### config.mk
export PLATFORM = asap7
export DESIGN_NAME = mem_stage_lsu_flat
export DESIGN_NICKNAME = d
export VERILOG_FILES = /design/src/rtl/mem_stage_lsu_if.sv /design/src/rtl/mem_stage_lsu.sv /design/src/flat_wrapper.sv
export SDC_FILE = /design/constraint.sdc
export NUM_CORES = 1
export LEC_CHECK = 0
export ABC_AREA = 1
export BUFFER_PORTS_ARGS = -buffer_cell BUFx3_ASAP7_75t_R
export CORE_MARGIN = 1
export CORE_UTILIZATION = 45
export CORNER = WC
export DETAILED_ROUTE_END_ITERATION = 8
export GPL_TIMING_DRIVEN = 0
export MAX_ROUTING_LAYER = M5
export PLACE_DENSITY_LB_ADDON = 0.08
export SLEW_MARGIN = 10
export SYNTH_ARGS = -nofsm -noshare
export SYNTH_HDL_FRONTEND = slang
export SYNTH_SLANG_ARGS = --single-unit
### constraint.sdc
# times in ps, capacitances in fF
create_clock -name i_CLK -period 1010 [get_ports i_CLK]
set_input_delay 151.5 -clock i_CLK [delete_from_list [all_inputs] [get_ports i_CLK]]
set_output_delay 151.5 -clock i_CLK [all_outputs]
set_load 3 [all_outputs]
### src/rtl/mem_stage_lsu_if.sv
// Data-memory bus between the MEMORY-stage LSU (master) and the memory (slave).
// Handshake: the master raises o_MemReq with o_MemAddr/o_MemWe/o_MemWData/o_MemBe
// stable; the transfer is accepted on the first rising edge where i_MemGnt is
// high while o_MemReq is high. For reads, i_MemRValid marks the single cycle in
// which i_MemRData carries the raw word; it never coincides with the grant.
interface mem_stage_lsu_if #(
  parameter int DATA_WIDTH    = 32,
  parameter int ADDRESS_WIDTH = 32
);
  logic                      o_MemReq;
  logic                      o_MemWe;
  logic [ADDRESS_WIDTH-1:0]  o_MemAddr;
  logic [DATA_WIDTH-1:0]     o_MemWData;
  logic [DATA_WIDTH/8-1:0]   o_MemBe;
  logic                      i_MemGnt;
  logic                      i_MemRValid;
  logic [DATA_WIDTH-1:0]     i_MemRData;

  modport master (
    output o_MemReq, o_MemWe, o_MemAddr, o_MemWData, o_MemBe,
    input  i_MemGnt, i_MemRValid, i_MemRData
  );

  modport slave (
    input  o_MemReq, o_MemWe, o_MemAddr, o_MemWData, o_MemBe,
    output i_MemGnt, i_MemRValid, i_MemRData
  );
endinterface

### src/rtl/mem_stage_lsu.sv
// MEMORY-stage load/store unit: issues one request per access on the data bus,
// stalls the pipeline until it completes, formats sub-word stores and aligns /
// extends sub-word loads. Byte-lane logic assumes a 32-bit data bus.
// Optional feature macro: LSU_MISALIGN_TRAP_EN (trap misaligned half/word
// accesses instead of silently dropping the low address bits).
module mem_stage_lsu #(
  parameter int DATA_WIDTH    = 32,
  parameter int ADDRESS_WIDTH = 32
) (
  input  logic                     i_CLK,
  input  logic                     i_RST,
  input  logic [ADDRESS_WIDTH-1:0] i_ALUOutM,
  input  logic [DATA_WIDTH-1:0]    i_WriteDataM,
  input  logic                     i_MemWriteM,
  input  logic                     i_MemReadM,
  input  logic [1:0]               i_SizeM,
  input  logic                     i_SignedM,
  output logic [DATA_WIDTH-1:0]    o_ReadDataM,
  output logic                     o_StallM,
  output logic                     o_MisalignM,
  output logic [1:0]               o_DbgState,
  mem_stage_lsu_if.master          bus
);

  typedef enum logic [1:0] {
    S_IDLE   = 2'd0,
    S_REQ    = 2'd1,
    S_WAIT_R = 2'd2,
    S_DONE   = 2'd3
  } state_t;

  state_t                    state_q, state_d;
  logic [ADDRESS_WIDTH-1:0]  addr_q, addr_d;
  logic [1:0]                size_q, size_d;
  logic                      signed_q, signed_d;
  logic                      we_q, we_d;
  logic                      req_q, req_d;
  logic [DATA_WIDTH-1:0]     wdata_q, wdata_d;
  logic [DATA_WIDTH/8-1:0]   be_q, be_d;
  logic [DATA_WIDTH-1:0]     rdata_q, rdata_d;
  logic [DATA_WIDTH/8-1:0]   be_fmt;
  logic [DATA_WIDTH-1:0]     wdata_fmt;
  logic [DATA_WIDTH-1:0]     load_ext;
  logic [7:0]                byte_lane;
  logic [15:0]               half_lane;
  logic                      access;

`ifdef LSU_MISALIGN_TRAP_EN
  logic                      mis_q, mis_d;
  logic                      misaligned;
  // Half needs a[0]=0, word (size 10/11) needs a[1:0]=0.
  assign misaligned = ((i_SizeM == 2'b01) && i_ALUOutM[0]) ||
                      (i_SizeM[1] && (i_ALUOutM[1:0] != 2'b00));
  assign o_MisalignM = mis_q;
`else
  assign o_MisalignM = 1'b0;
`endif

  // Both flags high is treated as a write.
  assign access = i_MemReadM | i_MemWriteM;

  // Byte enables and lane-replicated store data from the current stage inputs.
  always_comb begin
    be_fmt    = 4'b1111;
    wdata_fmt = i_WriteDataM;
    case (i_SizeM)
      2'b00: begin
        be_fmt    = 4'b0001 << i_ALUOutM[1:0];
        wdata_fmt = {4{i_WriteDataM[7:0]}};
      end
      2'b01: begin
        be_fmt    = 4'b0011 << {i_ALUOutM[1], 1'b0};
        wdata_fmt = {2{i_WriteDataM[15:0]}};
      end
      default: begin
        be_fmt    = 4'b1111;
        wdata_fmt = i_WriteDataM;
      end
    endcase
  end

  // Select the addressed lane of the raw read word and extend it.
  always_comb begin
    byte_lane = bus.i_MemRData[7:0];
    case (addr_q[1:0])
      2'd0:    byte_lane = bus.i_MemRData[7:0];
      2'd1:    byte_lane = bus.i_MemRData[15:8];
      2'd2:    byte_lane = bus.i_MemRData[23:16];
      default: byte_lane = bus.i_MemRData[31:24];
    endcase
    half_lane = addr_q[1] ? bus.i_MemRData[31:16] : bus.i_MemRData[15:0];
    case (size_q)
      2'b00:   load_ext = {{24{signed_q & byte_lane[7]}}, byte_lane};
      2'b01:   load_ext = {{16{signed_q & half_lane[15]}}, half_lane};
      default: load_ext = bus.i_MemRData;
    endcase
  end

  // Next-state and registered-output logic of the access FSM.
  always_comb begin
    state_d  = state_q;
    addr_d   = addr_q;
    size_d   = size_q;
    signed_d = signed_q;
    we_d     = we_q;
    req_d    = req_q;
    wdata_d  = wdata_q;
    be_d     = be_q;
    rdata_d  = rdata_q;
`ifdef LSU_MISALIGN_TRAP_EN
    mis_d    = 1'b0;
`endif
    case (state_q)
      S_IDLE: begin
        if (access) begin
          addr_d   = i_ALUOutM;
          size_d   = i_SizeM;
          signed_d = i_SignedM;
          we_d     = i_MemWriteM;
          wdata_d  = wdata_fmt;
          be_d     = be_fmt;
`ifdef LSU_MISALIGN_TRAP_EN
          if (misaligned) begin
            // No bus traffic; flag the exception during the DONE cycle.
            state_d = S_DONE;
            mis_d   = 1'b1;
            if (!i_MemWriteM) rdata_d = '0;
          end else begin
            state_d = S_REQ;
            req_d   = 1'b1;
          end
`else
          state_d = S_REQ;
          req_d   = 1'b1;
`endif
        end
      end
      S_REQ: begin
        if (bus.i_MemGnt) begin
          req_d   = 1'b0;
          state_d = we_q ? S_DONE : S_WAIT_R;
        end
      end
      S_WAIT_R: begin
        if (bus.i_MemRValid) begin
          rdata_d = load_ext;
          state_d = S_DONE;
        end
      end
      default: begin
        state_d = S_IDLE;
      end
    endcase
  end

  // State and output registers; reset abandons any access in flight.
  always_ff @(posedge i_CLK) begin
    if (i_RST) begin
      state_q  <= S_IDLE;
      addr_q   <= '0;
      size_q   <= '0;
      signed_q <= 1'b0;
      we_q     <= 1'b0;
      req_q    <= 1'b0;
      wdata_q  <= '0;
      be_q     <= '0;
      rdata_q  <= '0;
`ifdef LSU_MISALIGN_TRAP_EN
      mis_q    <= 1'b0;
`endif
    end else begin
      state_q  <= state_d;
      addr_q   <= addr_d;
      size_q   <= size_d;
      signed_q <= signed_d;
      we_q     <= we_d;
      req_q    <= req_d;
      wdata_q  <= wdata_d;
      be_q     <= be_d;
      rdata_q  <= rdata_d;
`ifdef LSU_MISALIGN_TRAP_EN
      mis_q    <= mis_d;
`endif
    end
  end

  assign o_StallM       = ~i_RST & access & (state_q != S_DONE);
  assign o_ReadDataM    = rdata_q;
  assign o_DbgState     = state_q;
  assign bus.o_MemReq   = req_q;
  assign bus.o_MemWe    = we_q;
  assign bus.o_MemAddr  = {addr_q[ADDRESS_WIDTH-1:2], 2'b00};
  assign bus.o_MemWData = wdata_q;
  assign bus.o_MemBe    = be_q;

endmodule

### src/flat_wrapper.sv
// flat-port wrapper written by rule: the top's interface ports become plain ports
module mem_stage_lsu_flat 
#(
  parameter int DATA_WIDTH    = 32,
  parameter int ADDRESS_WIDTH = 32
)
  (i_CLK, i_RST, i_ALUOutM, i_WriteDataM, i_MemWriteM, i_MemReadM, i_SizeM, i_SignedM, o_ReadDataM, o_StallM, o_MisalignM, o_DbgState, bus_o_MemReq, bus_o_MemWe, bus_o_MemAddr, bus_o_MemWData, bus_o_MemBe, bus_i_MemGnt, bus_i_MemRValid, bus_i_MemRData);
  mem_stage_lsu_if #(.DATA_WIDTH(DATA_WIDTH), .ADDRESS_WIDTH(ADDRESS_WIDTH)) bus_i ();
  input  logic i_CLK;
  input  logic i_RST;
  input  logic [ADDRESS_WIDTH-1:0] i_ALUOutM;
  input  logic [DATA_WIDTH-1:0] i_WriteDataM;
  input  logic i_MemWriteM;
  input  logic i_MemReadM;
  input  logic [1:0] i_SizeM;
  input  logic i_SignedM;
  output logic [DATA_WIDTH-1:0] o_ReadDataM;
  output logic o_StallM;
  output logic o_MisalignM;
  output logic [1:0] o_DbgState;
  output wire logic [$bits(bus_i.o_MemReq)-1:0] bus_o_MemReq;
  output wire logic [$bits(bus_i.o_MemWe)-1:0] bus_o_MemWe;
  output wire logic [$bits(bus_i.o_MemAddr)-1:0] bus_o_MemAddr;
  output wire logic [$bits(bus_i.o_MemWData)-1:0] bus_o_MemWData;
  output wire logic [$bits(bus_i.o_MemBe)-1:0] bus_o_MemBe;
  input wire logic [$bits(bus_i.i_MemGnt)-1:0] bus_i_MemGnt;
  input wire logic [$bits(bus_i.i_MemRValid)-1:0] bus_i_MemRValid;
  input wire logic [$bits(bus_i.i_MemRData)-1:0] bus_i_MemRData;
  assign bus_o_MemReq = bus_i.o_MemReq;
  assign bus_o_MemWe = bus_i.o_MemWe;
  assign bus_o_MemAddr = bus_i.o_MemAddr;
  assign bus_o_MemWData = bus_i.o_MemWData;
  assign bus_o_MemBe = bus_i.o_MemBe;
  assign bus_i.i_MemGnt = bus_i_MemGnt;
  assign bus_i.i_MemRValid = bus_i_MemRValid;
  assign bus_i.i_MemRData = bus_i_MemRData;
  mem_stage_lsu #(.DATA_WIDTH(DATA_WIDTH), .ADDRESS_WIDTH(ADDRESS_WIDTH)) u_core (.i_CLK(i_CLK), .i_RST(i_RST), .i_ALUOutM(i_ALUOutM), .i_WriteDataM(i_WriteDataM), .i_MemWriteM(i_MemWriteM), .i_MemReadM(i_MemReadM), .i_SizeM(i_SizeM), .i_SignedM(i_SignedM), .o_ReadDataM(o_ReadDataM), .o_StallM(o_StallM), .o_MisalignM(o_MisalignM), .o_DbgState(o_DbgState), .bus(bus_i));
endmodule
==> run metrics, run 1 <==
status complete, no violations; clk sink count 107; global route overflow 0; syn_area_per_cell 0.121 um2; CP endpoint kind primary output; Port Buf Inserts 206; Worst-Margin Slew 142 ps; die area 244 um2; Clock Latency Late Sink 99 ps; wire per inst 2.07 um; worst flop-to-flop path endpoint u_core.addr_q[19]; Starting Density 45.5%; fin crit period 509 ps; largest net degree at the start of global routing 18; worst-path fanout max 6; antenna fix cells 0; Setup crit start kind flip-flop; via count 6562; mapped cell area 83.3 um2; dpl hpwl 1680 um; Fillers 1039; H-tree lvl count 3; worst r2r src u_core.o_DbgState[1]; Placer Congestion 0.652; Fin. Hold Viols 0; Non-Filler Instances 1010; share of layout cells above drive strength 1 46.4%; synthesized flop and latch total 107; Reg area 31.2 um2; PwrDens 2530 nW/um2; Top FF cell, synth DFFHQNx1; critical path, cell by cell OA211x2 > BUFx2 > BUFx3; cts hold-fix bufs 0; Yosys top cell by area DFFHQNx1; clock skew 6.65 ps; warnings from Yosys 1; Yosys top cell area share 37.4%; antenna viol nets, final 0; synth top area cells DFFHQNx1 37%, OA21x2 12%, AOI21x1 11%; Final period util 50.4%; most frequent cell after synthesis INVx1; Std-Cell Rows 50; final setup vio count 0; # IOs 211; Clock Pin Slew Worst Setup and Hold Paths 51 ps; Area Overhead vs Synth 27.7%; max-slew violations 0; Critical Path RT 859 ps; Hold Crit Class in2reg; 1st-iter DRT viols 45; total track usage 13.7%; cts bufs inserted 9; CP max stage delay 128 ps; synth cell count leaders 128 x INVx1, 107 x DFFHQNx1, 96 x OA21x2; Die W 15.6 um; async set or reset register ratio after synthesis 0%; Multi-input gate area 39.6 um2; slowest CP cell DFFHQNx1; Routed WL 2090 um; Setup TNS Final 0 ps; Critical Path End o_StallM; RSZ-0062 raised after global routing no; Inst Count DP 994; Die Y 15.6 um; worst reg-to-reg path cell count 6; crit path DAT 358 ps; vias in the first global route 6605; crit path from u_core.o_DbgState[0]; register area share after synthesis 37.4%; First-pass DRT Iterations 4; Worst Setup Path Type reg2out; CTS Buffer Depth 2; CTS Root Cell BUFx4; first-pass GRT wire length 3280 um; Rel. slew slack 55.8%; nets 1010; Post-Syn Instances 686; Post CTS Setup Buffer Count 0; Cell variety after synth 30; DRC viols 0; Max IR drop VDD 0.838 mV; FMAX 1960 MHz; Vias/cell 6.50; static leakage 1.44 uW; Max Cap Viol 0; CTS resizes 0; flop2flop setup slack 597 ps; CTS tree built; core box area 183 um2
## state kept, by name (all words and copies together) (netlist names)
register and count:
u_core.signed_q 1, u_core.bus.o_MemBe 4, u_core.size_q 2, u_core.addr_q 32, u_core.bus.o_MemReq 1, u_core.o_DbgState 2, u_core.o_ReadDataM 32, u_core.bus.o_MemWe 1
u_core.bus.o_MemWData 32
## worst max-delay path, delay by kind of cell (launching register included)
| family | cells | cell delay (ps) |
|---|---|---|
| buf+inv | 2 | 62 |
| flops | 1 | 128 |
| compound gates | 1 | 70 |
## cell families (layout without fill, tap and decap cells)
group | count (synthesis) | after routing | synth area share, %
compound gates | 273 | 273 | 37.1
buf+inv | 213 | 435 | 15.0
flops | 107 | 107 | 37.4
simple gates | 91 | 91 | 10.2
other cells | 1 | 3 | 0.0525
xor+xnor | 1 | 1 | 0.210
## worst min-delay path by stage
stage	startpoint	to	slack, ps	cells past startpoint
finish	i_ALUOutM[25]	u_core.addr_q[25]	77	2
global route	i_ALUOutM[25]	u_core.addr_q[25]	67	2
CTS	bus_i_MemRData[4]	u_core.o_ReadDataM[4]	74	3
detailed placement	u_core.bus.o_MemWData[9]	u_core.bus.o_MemWData[9]	88	1
global placement	u_core.bus.o_MemWData[8]	u_core.bus.o_MemWData[8]	90	1
floorplan	u_core.bus.o_MemWData[24]	u_core.bus.o_MemWData[24]	86	1
## where the power goes
group	total, uW	internal, uW	switching [uW]
registers	116	112	4.38
logic	91.9	42.8	48.0
clock network	61.4	27.4	34.0
## metrics by stage
step / instance area [um2] / total power (uW) / hold WS (ps) / utilization (%) / setup slack (ps)
after global routing: 106 / 278 / 67.0 / 58.2 / 487
after detailed placement: 104 / 213 / 88.1 / 57.0 / 510
after global placement: 104 / 212 / 90.1 / 57.0 / 510
after CTS: 106 / 271 / 73.6 / 58.2 / 497
final: 106 / 270 / 76.7 / 58.2 / 501
after floorplan: 83.4 / 183 / 85.9 / - / 571
## per-layer routing
layer	GRT usage [%]	vias up	wire length (um)
M5	3.93	0	117
M3	21.2	418	995
M4	3.78	129	211
M7	-	-	0
M6	-	0	0
M2	22.4	3386	764
M1	-	2629	-
## layout make-up
type,instances,area share [%]
multi-input combinational,365,37.2
sequential,107,29.3
timing repair buffer,206,16.9
buffer,79,6.12
inverter,134,5.64
tap,100,2.74
clock buffer,13,1.64
clock inverter,3,0.288
tie,3,0.123
## cell usage in the layout (no fill, tap or decap), types with 3 or more instances in the layout
cell type,instances
OA21x2,96
DFFHQNx1,107
BUFx3,216
AOI21x1,76
NAND2x1,39
OR3x1,4
AO21x1,49
AOI22x1,5
INVx1,128
NAND2x2,4
OAI21x1,17
BUFx4,9
AO22x1,9
AND3x1,16
BUFx2,66
AOI221x1,18
INVx2,4
TIELOx1,3
AND2x2,10
NOR2x1,14
BUFx12f,3
No activity file was read; power rests on OpenSTA's default activity.
==> run 2: changes to the inputs <==
Clock period 1010 ps to 470 ps, I/O delays scaled along.
==> run 2 against run 1 <==
Against the previous run: setup slack lost 460 ps; clock skew is 0.54 ps lower; die area did not move; final cell count increased by 5.6%; largest cell class unchanged; via count rose by 3.8%; highest routed layer unchanged; global-route usage is 0.21 points higher.
==> run metrics, run 2 (synthesis results as in run 1) <==
status complete, no violations (unchanged); CP endpoint kind primary output (unchanged); antenna fix cells 0 (unchanged); global route overflow 0 (unchanged); H-tree lvl count 3 (unchanged); wire per inst 1.99 um (was 2.07 um); total track usage 13.9% (was 13.7%); Starting Density 45.5% (unchanged); commonest cells after routing, fill and taps aside 216 x BUFx3, 128 x INVx1, 123 x BUFx2 (was 216 x BUFx3, 128 x INVx1, 107 x DFFHQNx1); Worst-Margin Slew 139 ps (was 142 ps); final setup vio count 0 (unchanged); 1st-iter DRT viols 54 (was 45); fin crit period 428 ps; worst r2r src u_core.o_DbgState[1] (unchanged); First-pass DRT Iterations 2 (was 4); CTS Buffer Depth 2 (unchanged); Fin. Hold Viols 0 (unchanged); Final period util 91.2%; Hold Crit Class in2reg (unchanged); crit path from u_core.o_DbgState[0] (unchanged); Rel. slew slack 56.4% (was 55.8%); via count 6811 (was 6562); Vias/cell 6.38 (was 6.50); CTS Root Cell BUFx4 (unchanged); dpl hpwl 1680 um (unchanged); largest net degree at the start of global routing 18 (unchanged); Std-Cell Rows 50 (unchanged); vias in the first global route 6858 (was 6605); Inst Count DP 994 (unchanged); Area Overhead vs Synth 32.7% (was 27.7%); Max Cap Viol 0 (unchanged); DRC viols 0 (unchanged); core box area 183 um2 (unchanged); max-slew violations 0 (unchanged); critical path, cell by cell OA211x2 > BUFx2 > BUFx3 (unchanged); clk sink count 107 (unchanged); CP max stage delay 128 ps (about the same); Setup TNS Final 0 ps (unchanged); Placer Congestion 0.652 (unchanged); Worst Setup Path Type reg2out (unchanged); first-pass GRT wire length 3340 um (was 3280 um); Die Y 15.6 um (unchanged); Die W 15.6 um (unchanged); crit path DAT 358 ps (about the same); Fillers 1028 (was 1039); Fin Hold WS 6.49 ps (was 76.7 ps); die area 244 um2 (unchanged); Clock Latency Late Sink 98 ps (was 99 ps); CTS tree built (unchanged); commonest non-fill, non-tap cell in the layout BUFx3 (unchanged); PwrDens 5280 nW/um2 (was 2530 nW/um2); Clock Pin Slew Worst Setup and Hold Paths 47 ps (was 51 ps); nets 1067 (was 1010); Setup crit start kind flip-flop (unchanged); # IOs 211 (unchanged); clock skew 6.10 ps (was 6.65 ps); worst-path fanout max 6 (unchanged); antenna viol nets, final 0 (unchanged); static leakage 1.49 uW (was 1.44 uW); CTS resizes 0 (unchanged); share of layout cells above drive strength 1 49.5% (was 46.4%); Port Buf Inserts 206 (unchanged); FMAX 2330 MHz; Critical Path RT 400 ps (was 859 ps); RSZ-0062 raised after global routing no (unchanged); Routed WL 2120 um (was 2090 um); slowest CP cell DFFHQNx1 (unchanged); Max IR drop VDD 1.78 mV (was 0.838 mV); hold path start i_WriteDataM[30] (was i_ALUOutM[25]); Non-Filler Instances 1067 (was 1010); cts bufs inserted 9 (unchanged)
run 2: cell count changes in the layout (fill, tap and decap cells not counted), sizes merged:
cell and delta:
BUF +57
run 2: worst paths after layout:
check | endpoint | slack, ps | depth (start not counted)
min reg2reg | u_core.bus.o_MemWData[25] | 89 | 1
min | u_core.bus.o_MemWData[30] | 6 | 3
max reg2reg | u_core.addr_q[19] | 57 | 6
max | o_StallM | 42 | 3
run 2: cell type report:
class                   count  area, um2  area share [%]
multi-input cells         365       39.6            35.8
inverters                 134       6.01            5.43
clock inverters             3      0.306           0.277
clock buffers              13       1.75            1.58
flip-flops and latches    107       31.2            28.2
well taps                 100       2.92            2.64
tie cells                   3      0.131           0.119
plain buffers              79       6.52            5.89
repair buffers            263       22.2            20.1
run 2: routing by layer:
layer	global-route usage, %	up-vias	share of wire, %	wire length, um
M6	-	0	0	0
M1	-	2743	-	-
M3	21.8	402	48	1030
M4	3.67	127	8.9	189
M7	-	-	0	0
M2	22.7	3539	37	792
M5	3.88	0	5.3	113
run 2: where the power goes:
part | internal, uW | switching (uW) | total [uW]
Clock | 58.8 | 72.7 | 132
Combinational | 96.6 | 105 | 203
Sequential | 240 | 9.41 | 249
run 2: stage by stage:
stage / area (um2) / util (%) / setup WS (ps) / total power, uW
after floorplan: 83.4 / - / 98.1 / 392
after global placement: 104 / 57.0 / 64.1 / 453
after detailed placement: 104 / 57.0 / 61.0 / 455
after CTS: 110 / 60.1 / 37.5 / 585
after global routing: 111 / 60.4 / 27.9 / 602
final: 111 / 60.4 / 41.5 / 584
run 2: critical path: cells and delay by family (launching register included):
family	cells	cell delay (ps)
DFF	1	128
buffers and inverters	2	62
AOI/OAI and AO/OA	1	70
run 2: what timing repair did:
| item | CTS | global route |
|---|---|---|
| setup buffers | 0 | 0 |
| hold buffers | 48 | 9 |
| hold endpoints to repair | 48 | 11 |
| endpoints found under the setup margin | 0 | 0 |
==> run 3: changes to the inputs <==
Settings changed: ABC_AREA 1 to default, PLACE_DENSITY from default to 0.71, PLACE_DENSITY_LB_ADDON 0.08 to default.
==> run 3 against run 2 <==
Against the previous run: via count up 14%; final area up 6.7%; clock skew up 0.081 ps; sequential share of layout area down 1.8 points; synthesized cell count up 16%; non-clock buffer count up 50; critical endpoint unchanged; worst hold slack better by 4.0 ps; largest cell class unchanged; setup slack better by 6.5 ps; global-route usage down 0.21 points; maximum frequency up 1.5%; highest routed layer unchanged.
==> run metrics, run 3 <==
status complete, no violations (unchanged); CTS tree built (unchanged); slowest CP cell OA211x2 (was DFFHQNx1); CTS resizes 0 (unchanged); PwrDens 5340 nW/um2 (was 5280 nW/um2); Inst Count DP 1110 (was 994); XOR/XNOR Fraction of Synth Area 0% (was 0.210%); simple-gate share of the synthesized area 5.50% (was 10.2%); static leakage 1.64 uW (was 1.49 uW); antenna viol nets, final 0 (unchanged); RSZ-0062 raised after global routing no (unchanged); cts bufs inserted 9 (unchanged); 1st-iter DRT viols 237 (was 54); Final period util 89.8% (was 91.2%); core box area 207 um2 (was 183 um2); worst flop-to-flop path endpoint u_core.o_ReadDataM[15] (was u_core.addr_q[19]); crit path DAT 351 ps (was 358 ps); # IOs 211 (unchanged); Setup TNS Final 0 ps (unchanged); worst-path fanout max 10 (was 6); largest net degree at the start of global routing 16 (was 18); Buf/Inv on CP 5 (was 2); Compound-Gate Fraction of Synth Area 41.4% (was 37.1%); Fillers 1179 (was 1028); synthesized-area fraction occupied by adder cells 0% (unchanged); dpl hpwl 1880 um (was 1680 um); commonest cells after routing, fill and taps aside 216 x BUFx3, 168 x BUFx2, 123 x AO21x1 (was 216 x BUFx3, 128 x INVx1, 123 x BUFx2); Die Y 16.5 um (was 15.6 um); Cell variety after synth 33 (was 30); Fin. Hold Viols 0 (unchanged); Rel. slew slack 68.1% (was 56.4%); vias in the first global route 7186 (was 6858); sw frac 31.8% (was 32.1%); first-pass GRT wire length 3730 um (was 3340 um); Vias/cell 6.92 (was 6.38); syn_area_per_cell 0.120 um2 (was 0.121 um2); Top FF cell, synth DFFHQNx1 (unchanged); most used cell, CP BUFx3; Worst Setup Path Type in2out (was reg2out); Clock Latency Late Sink 97 ps (was 98 ps); Yosys top cell area share 32.8% (was 37.4%); clk sink count 107 (unchanged); Starting Density 45.9% (was 45.5%); First-pass DRT Iterations 4 (was 2); Setup crit start kind primary input (was flip-flop); commonest non-fill, non-tap cell in the layout BUFx3 (unchanged); CTS Buffer Depth 2 (unchanged); CP endpoint kind primary output (unchanged); DRC viols 0 (unchanged); Max Cap Viol 0 (unchanged); wire per inst 2.15 um (was 1.99 um); hold path start i_RST (was i_WriteDataM[30]); flop2flop setup slack 57 ps (about the same); Yosys top cell by area DFFHQNx1 (unchanged); via count 7790 (was 6811); Hold Crit Class in2reg (unchanged); warnings from Yosys 1 (unchanged); fin crit period 422 ps (was 428 ps); global route overflow 0 (unchanged); Switching Power 200 uW (was 187 uW); Routed WL 2420 um (was 2120 um); nets 1122 (was 1067); Post CTS Setup Buffer Count 0 (unchanged); register area share after synthesis 32.8% (was 37.4%); Non-Filler Instances 1126 (was 1067); Critical Path RT 400 ps (about the same); synth top area cells DFFHQNx1 33%, BUFx2 13%, AO21x1 11% (was DFFHQNx1 37%, OA21x2 12%, AOI21x1 11%); FMAX 2370 MHz (was 2330 MHz); hold depth 3 (unchanged); CP max stage delay 64 ps (was 128 ps); Max IR drop VDD 1.75 mV (was 1.78 mV); Die W 16.5 um (was 15.6 um); antenna fix cells 0 (unchanged); Area Overhead vs Synth 24.1% (was 32.7%); Post-Syn Instances 795 (was 686); max-slew violations 0 (unchanged); final setup vio count 0 (unchanged); worst r2r src u_core.addr_q[1] (was u_core.o_DbgState[1]); main combinational cell family by area after synthesis compound AO/OA/AOI/OAI gates (unchanged); Worst Hold End u_core.bus.o_MemBe[1] (was u_core.bus.o_MemWData[30]); mapped cell area 95.1 um2 (was 83.3 um2); Port Buf Inserts 207 (was 206); synth cell count leaders 164 x BUFx2, 123 x AO21x1, 109 x INVx1 (was 128 x INVx1, 107 x DFFHQNx1, 96 x OA21x2); die area 273 um2 (was 244 um2); worst reg-to-reg path cell count 7 (was 6); clock skew 6.19 ps (was 6.10 ps); Gate power share 42.5% (was 34.7%); synthesized flop and latch total 107 (unchanged); Clock Pin Slew Worst Setup and Hold Paths 44 ps (was 47 ps); async set or reset register ratio after synthesis 0% (unchanged); share of power burned in registers 40.0% (was 42.7%); Worst-Margin Slew 102 ps (was 139 ps); share of layout cells above drive strength 1 60.8% (was 49.5%); critical path, cell by cell BUFx3 > OR2x2 > BUFx3 > BUFx2 > OA211x2 > BUFx2 > BUFx3 (was OA211x2 > BUFx2 > BUFx3); CTS Root Cell BUFx4 (unchanged); H-tree lvl count 3 (unchanged); Internal Power 428 uW (was 395 uW); total track usage 13.7% (was 13.9%); Clk pwr share 17.5% (was 22.5%); Std-Cell Rows 53 (was 50); largest delay contributor family on the critical path buffers and inverters (was flip-flops); Placer Congestion 0.665 (was 0.652); most frequent cell after synthesis BUFx2 (was INVx1)
==> run 3: changes by cell type after synthesis, sizes merged, moves of 31 or more <==
| cell | change |
|---|---|
| AO21 | +74 |
| BUF | +104 |
| NAND2 | -40 |
| OA211 | +81 |
| AO221 | +31 |
| AOI21 | -73 |
| OA21 | -41 |
==> run 3: how the worst max path moves through the flow <==
stage                          start                     end  slack, ps  cells after the start
CTS                      i_MemWriteM                o_StallM         46                      7
floorplan           u_core.addr_q[1]  u_core.o_ReadDataM[15]         92                      7
global route             i_MemWriteM                o_StallM         40                      7
detailed placement       i_MemWriteM                o_StallM         47                      7
finish                   i_MemWriteM                o_StallM         48                      7
global placement         i_MemWriteM                o_StallM         46                      7
==> run 3: tightest hold or removal path, cell delays in order <==
cell	delay (ps)
BUFx2	19
BUFx3	27
AOI211x1	15
==> run 3: timing repair <==
action,CTS,global route
endpoints found under the setup margin,0,0
hold buffers,2,0
endpoints found under the hold margin,2,0
==> run 3: routing by layer <==
metal	vias to the layer above	share of wire (%)	track usage [%]	wire, um
M3	559	44	19.4	1070
M7	-	0	-	0
M1	3101	-	-	-
M5	0	5.5	4.24	133
M2	3984	39	24.0	956
M6	0	0	-	0
M4	146	11	4.14	266
==> run 3: cells by family after synthesis <==
group	after synthesis
other	1
buffers and inverters	295
AO/OA/AOI/OAI	334
AND/OR/NAND/NOR	58
flip-flops	107
==> run 3: power groups by stage <==
stage	clock [uW]	sequential, uW	combinational, uW
2_1_floorplan	0	260	196
3_3_place_gp	0	261	267
3_5_place_dp	0	261	267
4_1_cts	111	252	269
5_1_grt	117	253	280
6_report	110	252	268
==> run 3: final cells by class <==
cell class | count | area [um2] | area share, %
multi-input cells | 392 | 44.6 | 37.8
flip-flops and latches | 107 | 31.2 | 26.4
repair buffers | 209 | 18.3 | 15.5
plain buffers | 183 | 14.3 | 12.1
inverters | 112 | 4.99 | 4.22
well taps | 106 | 3.09 | 2.62
clock buffers | 13 | 1.39 | 1.17
tie cells | 3 | 0.131 | 0.111
clock inverters | 1 | 0.102 | 0.0865
==> run 3: through the flow <==
step / power (uW) / setup slack, ps / hold slack (ps) / utilization (%) / area (um2)
after detailed placement: 529 / 47.2 / 85.0 / 56.2 / 116
after global routing: 650 / 40.0 / 5.33 / 57.0 / 118
after floorplan: 456 / 91.9 / 61.8 / - / 95.2
after global placement: 528 / 45.8 / 86.6 / 56.2 / 116
after CTS: 632 / 46.5 / 7.58 / 57.0 / 118
final: 631 / 48.0 / 10.5 / 57.0 / 118
